<file path="src/rtl/sqrt_ctrl_pkg.sv">
// Shared types and defaults for the square-root pipeline controller.
package sqrt_ctrl_pkg;

  localparam int STATE_W    = 2;
  localparam int DEF_STAGES = 4;
  localparam int DEF_CNT_W  = 8;

  typedef enum logic [STATE_W-1:0] {
    ST_IDLE  = 2'd0,
    ST_RUN   = 2'd1,
    ST_FLUSH = 2'd2
  } state_e;

endpackage

</file>
<file path="src/rtl/sqrt_valid_chain.sv">
// Per-stage valid bits; all stages advance together on the shared enable.
module sqrt_valid_chain
  import sqrt_ctrl_pkg::*;
#(
  parameter int STAGES = DEF_STAGES
) (
  input  logic              clk,
  input  logic              rst,
  input  logic              en,
  input  logic              clr,
  input  logic              din,
  output logic [STAGES-1:0] v_o,
  output logic [STAGES-1:0] v_next_o
);

  logic [STAGES-1:0] v_q;
  logic [STAGES-1:0] v_d;

  // clear wins over shift; a disabled chain holds so stalled results stay put
  always_comb begin
    v_d = v_q;
    if (clr) begin
      v_d = '0;
    end else if (en) begin
      v_d = {v_q[STAGES-2:0], din};
    end else begin
      v_d = v_q;
    end
  end

  always_ff @(posedge clk or posedge rst) begin
    if (rst) begin
      v_q <= '0;
    end else begin
      v_q <= v_d;
    end
  end

  assign v_o      = v_q;
  assign v_next_o = v_d;

endmodule

</file>
<file path="src/rtl/sqrt_pipe_ctrl.sv">
// Square-root pipeline controller: global stage enable, valid/ready handshakes,
// flush sequencing and a wrapping completed-result counter.
module sqrt_pipe_ctrl
  import sqrt_ctrl_pkg::*;
#(
  parameter int STAGES = DEF_STAGES,
  parameter int CNT_W  = DEF_CNT_W
) (
  input  logic               clk,
  input  logic               rst,
  input  logic               flush_i,
  input  logic               in_valid_i,
  output logic               in_ready_o,
  output logic               out_valid_o,
  input  logic               out_ready_i,
  output logic               en_pipe_o,
  output logic [STAGES-1:0]  stage_valid_o,
  output logic               busy_o,
  output logic [CNT_W-1:0]   done_cnt_o,
  output logic [STATE_W-1:0] state_o
);

  state_e            state_q;
  state_e            state_d;
  logic [CNT_W-1:0]  cnt_q;
  logic [CNT_W-1:0]  cnt_d;
  logic [STAGES-1:0] v_s;
  logic [STAGES-1:0] v_next_s;
  logic              stall_s;
  logic              accept_s;
  logic              deliver_s;

  assign out_valid_o = v_s[STAGES-1];
  assign stall_s     = out_valid_o & ~out_ready_i;
  assign en_pipe_o   = ~stall_s;
  // rst gates ready combinationally so nothing is accepted while reset is held
  assign in_ready_o  = en_pipe_o & (state_q != ST_FLUSH) & ~flush_i & ~rst;
  assign accept_s    = in_valid_i & in_ready_o;
  assign deliver_s   = out_valid_o & out_ready_i;

  sqrt_valid_chain #(
    .STAGES(STAGES)
  ) u_chain (
    .clk      (clk),
    .rst      (rst),
    .en       (en_pipe_o),
    .clr      (flush_i),
    .din      (accept_s),
    .v_o      (v_s),
    .v_next_o (v_next_s)
  );

  always_comb begin
    state_d = state_q;
    case (state_q)
      ST_IDLE: begin
        if (flush_i) begin
          state_d = ST_FLUSH;
        end else if (accept_s) begin
          state_d = ST_RUN;
        end else begin
          state_d = ST_IDLE;
        end
      end
      ST_RUN: begin
        if (flush_i) begin
          state_d = ST_FLUSH;
        end else if (v_next_s == '0) begin
          state_d = ST_IDLE;
        end else begin
          state_d = ST_RUN;
        end
      end
      ST_FLUSH: begin
        if (flush_i) begin
          state_d = ST_FLUSH;
        end else begin
          state_d = ST_IDLE;
        end
      end
      default: state_d = ST_IDLE;
    endcase
  end

  // a deliver in the flush cycle still counts; the counter wraps silently
  always_comb begin
    cnt_d = cnt_q;
    if (deliver_s) begin
      cnt_d = cnt_q + {{(CNT_W-1){1'b0}}, 1'b1};
    end else begin
      cnt_d = cnt_q;
    end
  end

  always_ff @(posedge clk or posedge rst) begin
    if (rst) begin
      state_q <= ST_IDLE;
      cnt_q   <= '0;
    end else begin
      state_q <= state_d;
      cnt_q   <= cnt_d;
    end
  end

  assign stage_valid_o = v_s;
  assign busy_o        = |v_s;
  assign done_cnt_o    = cnt_q;
  assign state_o       = state_q;

endmodule

</file>
<file path="config.mk">
export PLATFORM = ihp-sg13g2
export DESIGN_NAME = sqrt_pipe_ctrl
export DESIGN_NICKNAME = d
export VERILOG_FILES = /design/src/rtl/sqrt_ctrl_pkg.sv /design/src/rtl/sqrt_valid_chain.sv /design/src/rtl/sqrt_pipe_ctrl.sv
export SDC_FILE = /design/constraint.sdc
export NUM_CORES = 1
export LEC_CHECK = 0
export ABC_AREA = 1
export ABC_CLOCK_PERIOD_IN_PS = 1100
export BUFFER_PORTS_ARGS = -buffer_cell sg13g2_buf_2
export CAP_MARGIN = 0
export CORE_AREA = 24 24 87 90
export DETAILED_ROUTE_END_ITERATION = 10
export DIE_AREA = 0 0 111 114
export PLACE_DENSITY = 0.64
export SYNTH_ARGS = -nofsm -noshare
export SYNTH_HDL_FRONTEND = slang
export SYNTH_HIERARCHICAL = 1
export SYNTH_SLANG_ARGS = --single-unit
</file>
<file path="constraint.sdc">
create_clock -name clk -period 1.1 [get_ports clk]
set_clock_uncertainty 0.05 [all_clocks]
set_input_delay 0.11 -clock clk [delete_from_list [all_inputs] [get_ports clk]]
set_output_delay 0.11 -clock clk [all_outputs]
set_load 0.005 [all_outputs]
</file>
# [Word level (Yosys, flattened, before mapping)]
# Cells that the tools add are included.
[op_classes] add_sub_neg=1 n_eq_ne=3 mux=8 n_bitwise=10 n_reduce_logical=3
[ops] op="$add A8 B1 Y8 const B" n=1
[ops] op="$mux W4" n=2
[ops] op="$and A1 B1 Y1" n=6
[ops] op="$mux W2" n=3
[ops] op="$pmux W2 S3" n=1
[ops] op="$logic_not A4 Y1" n=1
[ops] op="$not A1 Y1" n=4
[ops] op="$reduce_or A4 Y1" n=1
[ops] op="$eq A2 B1 Y1 const B" n=1
[ops] op="$eq A2 B2 Y1 const B" n=1
[ops] op="$logic_not A2 Y1" n=1
[ops] op="$mux W1" n=2
[ops] op="$ne A2 B2 Y1 const B" n=1
[totals] regBits=14 out_inout_bits=18 word_cells=28

# [Longest topological paths before layout]
[logic_depth] depth_word=13 ltp_mapped=13

# [Modules after synthesis]
# The synthesis kept the hierarchy.
[by_module_without_submodules] mod="sqrt_pipe_ctrl" n_inst=1 cells_per_inst=51 area_each_um2=865.5 seq_area_each_um2=489.9
[by_module_without_submodules] mod="sqrt_valid_chain" n_inst=1 cells_per_inst=28 area_each_um2=411.9 seq_area_each_um2=196.0

# [Worst setup path after synthesis]
# OpenSTA, ideal clock, no wires.
[synth_path] kind="register to register" start="register u_chain.v_q[3] (netlist: u_chain/v_o[3])" end="register state_q[0] (netlist: state_o[0])" setup_time_ns=0.124 arrival_time_ns=1.024 slack_ns=-0.098 stages_incl_launch_ff=13 synth_period_minus_slack_ns=1.198 path_cell_list="dfrbpq_1 -> nand2_1 -> nand2_1 -> nor2b_1 -> and2_1 -> inv_1 -> nand2_1 -> nand2_1 -> nor2b_2 -> nor2_1 -> nand2_1 -> nand3_1 -> a21oi_1"
[synth_between] elab_chain_cells=12 elab_cells_between_ends=14 cone_classes="mux: 7; bitwise: 6; reduce/logical: 1"
[synth_rtl] item="start: declaration" line="sqrt_valid_chain.sv:16" text="logic [STAGES-1:0] v_q;"
[synth_rtl] item="start signal: assignment" line="sqrt_valid_chain.sv:35" text="v_q <= v_d;"
[synth_rtl] item="$and A1 B1 Y1" line="sqrt_pipe_ctrl.sv:34" text="assign stall_s = out_valid_o & ~out_ready_i;"
[synth_rtl] item="$not A1 Y1" line="sqrt_pipe_ctrl.sv:35" text="assign en_pipe_o = ~stall_s;"
[synth_rtl] item="net en_pipe_o" line="sqrt_pipe_ctrl.sv:16" text="output logic en_pipe_o,"
[synth_rtl] item="$and A1 B1 Y1 (3 in series)" line="sqrt_pipe_ctrl.sv:37" text="assign in_ready_o = en_pipe_o & (state_q != ST_FLUSH) & ~flush_i & ~rst;"
[synth_rtl] item="net in_ready_o" line="sqrt_pipe_ctrl.sv:13" text="output logic in_ready_o,"
[synth_rtl] item="$and A1 B1 Y1" line="sqrt_pipe_ctrl.sv:38" text="assign accept_s = in_valid_i & in_ready_o;"
[synth_rtl] item="net accept_s" line="sqrt_pipe_ctrl.sv:30" text="logic accept_s;"
[synth_rtl] item="$mux W4" line="sqrt_valid_chain.sv:24" text="end else if (en) begin"
[synth_rtl] item="$mux W4" line="sqrt_valid_chain.sv:22" text="if (clr) begin"
[synth_rtl] item="net v_next_s[0]" line="sqrt_pipe_ctrl.sv:28" text="logic [STAGES-1:0] v_next_s;"
[synth_rtl] item="$logic_not A4 Y1" line="sqrt_pipe_ctrl.sv:68" text="end else if (v_next_s == '0) begin"
[synth_rtl] item="$mux W1" line="sqrt_pipe_ctrl.sv:68"
[synth_rtl] item="$mux W2" line="sqrt_pipe_ctrl.sv:66" text="if (flush_i) begin"
[synth_rtl] item="$pmux W2 S3" line="sqrt_pipe_ctrl.sv:55" text="case (state_q)"
[synth_rtl] item="net state_d[0]" line="sqrt_pipe_ctrl.sv:24" text="state_e state_d;"
[synth_rtl] item="end signal: assignment" line="sqrt_pipe_ctrl.sv:100" text="state_q <= state_d;"
[synth_rtl] item="end: declaration" line="sqrt_pipe_ctrl.sv:23" text="state_e state_q;"
# The timed path passes the listed nets, and every way through them passes these cells.
# A chain may end at the register's enable or synchronous reset.

# [Final worst setup path]
[layout_path] start="register state_q[0] (netlist: state_o[0])" end="register state_q[0] (netlist: state_o[0])"
[layout_between] elab_chain_cells=11 elab_cells_between_ends=16 cone_classes="eq/ne: 3; mux: 7; bitwise: 4; reduce/logical: 2"
[layout_rtl] item="$ne A2 B2 Y1" line="sqrt_pipe_ctrl.sv:37"
[layout_rtl] item="$and A1 B1 Y1 (3 in series)" line="sqrt_pipe_ctrl.sv:37"
[layout_rtl] item="$and A1 B1 Y1" line="sqrt_pipe_ctrl.sv:38"
[layout_rtl] item="net accept_s" line="sqrt_pipe_ctrl.sv:30"
[layout_rtl] item="$mux W4" line="sqrt_valid_chain.sv:24"
[layout_rtl] item="$mux W4" line="sqrt_valid_chain.sv:22"
[layout_rtl] item="net v_next_s[0]" line="sqrt_pipe_ctrl.sv:28"
[layout_rtl] item="$logic_not A4 Y1" line="sqrt_pipe_ctrl.sv:68"
[layout_rtl] item="$mux W1" line="sqrt_pipe_ctrl.sv:68"
[layout_rtl] item="$mux W2" line="sqrt_pipe_ctrl.sv:66"
[layout_rtl] item="$pmux W2 S3" line="sqrt_pipe_ctrl.sv:55"
[layout_rtl] item="net state_d[0]" line="sqrt_pipe_ctrl.sv:24"
# The timed path passes the listed nets, and every way through them passes these cells.

==> run metrics <==
total CTS buffers=3; FF-to-FF path depth=12; final net count=approximately 120; GPL Wtd Cong=0.502; Worst Tran Pin Value=0.214 ns; max-slew violation count=0; largest net degree at the start of global routing=9; post-route antenna net violation count=0; H-Tree Depth=1; CP Class=flop to flop; Crit Reg-Reg Endpoint=state_o[0]; Synth area leader=dfrbpq_1; via count=564; Synth area leaders=dfrbpq_1 54%, nand2_1 7.4%, xnor2_1 5.7%, inv_1 4.3%, nand2_2 4.3%; vias in the first global route=590; Tap Cells=0; crit path capture type=flop; Die Width=111 um; status=complete, no violations; RSZ-0062 raised after global routing=yes; static leakage=about 150 nW; power per cell area=between 600 and 700 nW/um^2; filler cell count=240; average size of a mapped cell=16.2 um^2; drt first pass iters=4; Via density=between 5 and 6; die extent in y=114 um; port buffer count=22; CP max FO=2; Worst Path Arrival=1.02 ns; Hold Path Sink=state_o[1]; sequential-to-total area share from yosys stat=between 50% and 60%; period utilisation layout=between 90% and 100%; Post-synth top flop=dfrbpq_1; reg2reg start=state_o[0]; Post-synth top cells=14 x dfrbpq_1, 13 x nand2_1, 10 x inv_1; WP data required=about 1.1 ns; post-synthesis cell count=79; FP Rows=16; WHS Path Cells=3; core area=about 3800 um^2; P&R area growth vs syn=24.3%; clock insertion delay at the later pin of the skew report=about 0.17 ns; antenna violations before repair=0; ANT cells=0; CP startpoint kind=flop; Max Cap Violations=0; final core utilization=41.7%; clock-pin slew on the worst setup and hold paths=0.07 ns; initial core utilization=roughly 34%; peak supply drop=between 5 and 6 mV; net count after synthesis=84; CTS tree=built; mapped cell area=1280 um^2; Max Clk Rate=987 MHz; 1st-iter DRT viols=33; gr usage total=around 2.7%; CTS Sinks=14; # hold bufs at CTS=0; Worst Min Path Start=flush_i; max-fanout violation count=0; HP Class=primary input to flop; drt total wl=2300 um; Clock Tree Root=buf_2; GRT overflow=0; flop and latch count out of synthesis=14; synth unique cells=18; Final Hold Viols=0; Final HPWL DP=around 2000 um; Tmin final=roughly 1 ns; largest buffer count on any clock path=2; flop-to-flop setup slack=0.09 ns; share of post-route cells with drive strength above 1=47.7%; most frequent cell after synthesis=dfrbpq_1; Die ar.=12,700 um^2; Final Setup Violations=0; Top Ports=23; top-area cell type share of the netlist area=53.7%; Yosys warning count=4; wire length per cell=20.7 um; Slew HR=91.5%; DRC=0; global-route wire length before repair=3630 um; Hold WS=0.0664 ns
what timing repair did:
action	in CTS	in global routing
setup buffers	0	3
setup endpoints to repair	0	1
hold endpoints to repair	0	0
gates resized for setup	0	10
how the worst max path moves through the flow:
stage	start	endpoint
after floorplan	u_chain/v_o[3]	state_o[0]
after detailed placement	flush_i	state_o[0]
after CTS	u_chain/v_o[3]	state_o[0]
after global routing	state_o[0]	state_o[0]
final	state_o[0]	state_o[0]
after global placement	flush_i	state_o[0]
placed cells by master (no fill, tap or decap):
cell	netlist	routed
a21oi_1	4	4
and2_1	1	1
and3_1	1	1
buf_1	1	7
buf_2	0	26
dfrbpq_1	14	11
dfrbpq_2	0	3
inv_1	10	8
inv_2	4	6
inv_8	1	1
nand2_1	13	8
nand2_2	5	10
nand3_1	5	5
nor2_1	4	4
nor2b_1	4	3
nor2b_2	4	5
nor3_2	1	1
o21ai_1	1	1
or4_2	1	1
xnor2_1	5	5
metal layers:
layer	vias up	part of all wire [%]	global-route usage (%)	wire length [um]
Metal1	317	-	-	-
Metal2	245	57	7.25	1310
Metal3	2	42	3.92	975
Metal4	0	0.39	0	9
Metal5	-	0	0	0
cell families (layout without fill, tap and decap cells):
logic type      count (synthesis)  in the layout  share of synthesized area (%)
simple gates                   39             39                           28.6
buf+inv                        16             48                           8.52
flops                          14             14                           53.7
compound gates                  5              5                           3.55
xor+xnor                        5              5                           5.68
per-stage QoR:
step | area (um^2) | total power, mW | setup TNS (ns) | worst slack, ns | cells
5_1_grt | 1590 | 1.05 | -0.0322 | -0.0322 | 111
3_5_place_dp | 1510 | 0.874 | 0 | 0.0219 | 105
3_3_place_gp | 1510 | 0.869 | 0 | 0.0385 | 105
2_1_floorplan | 1280 | 0.816 | 0 | 0.0169 | 79
6_report | 1590 | 1.01 | 0 | 0.0867 | 111
4_1_cts | 1540 | 1.01 | 0 | 0.0118 | 108
worst max-delay path, cell delays in order (launching register included):
cell	delay [ns]
dfrbpq_2	0.21
inv_2	0.03
nand2_2	0.02
nor2b_2	0.10
and2_1	0.10
inv_2	0.03
nand2_2	0.03
nand2_2	0.05
nor2b_2	0.06
nor2_1	0.04
nand2_1	0.04
nand3_1	0.07
a21oi_1	0.07
state kept, by name (all words and copies together) (netlist names):
register	flops
state_o	2
done_cnt_o	8
u_chain/v_o	4
layout make-up:
cell class	instances	area, um^2	area share, %
Inverter	15	105	6.63
Clock buffer	3	27.2	1.71
Timing Repair Buffer	30	259	16.3
Sequential cell	14	691	43.5
Multi-Input combinational cell	49	504	31.8
power breakdown:
part | switching (mW) | internal, mW | total (mW)
clock network | 0.0902 | 0.0548 | 0.145
registers | 0.0270 | 0.733 | 0.760
logic | 0.0489 | 0.0520 | 0.101
total | 0.166 | 0.840 | 1.01
Note: power is estimated with default switching activity, not from simulation.
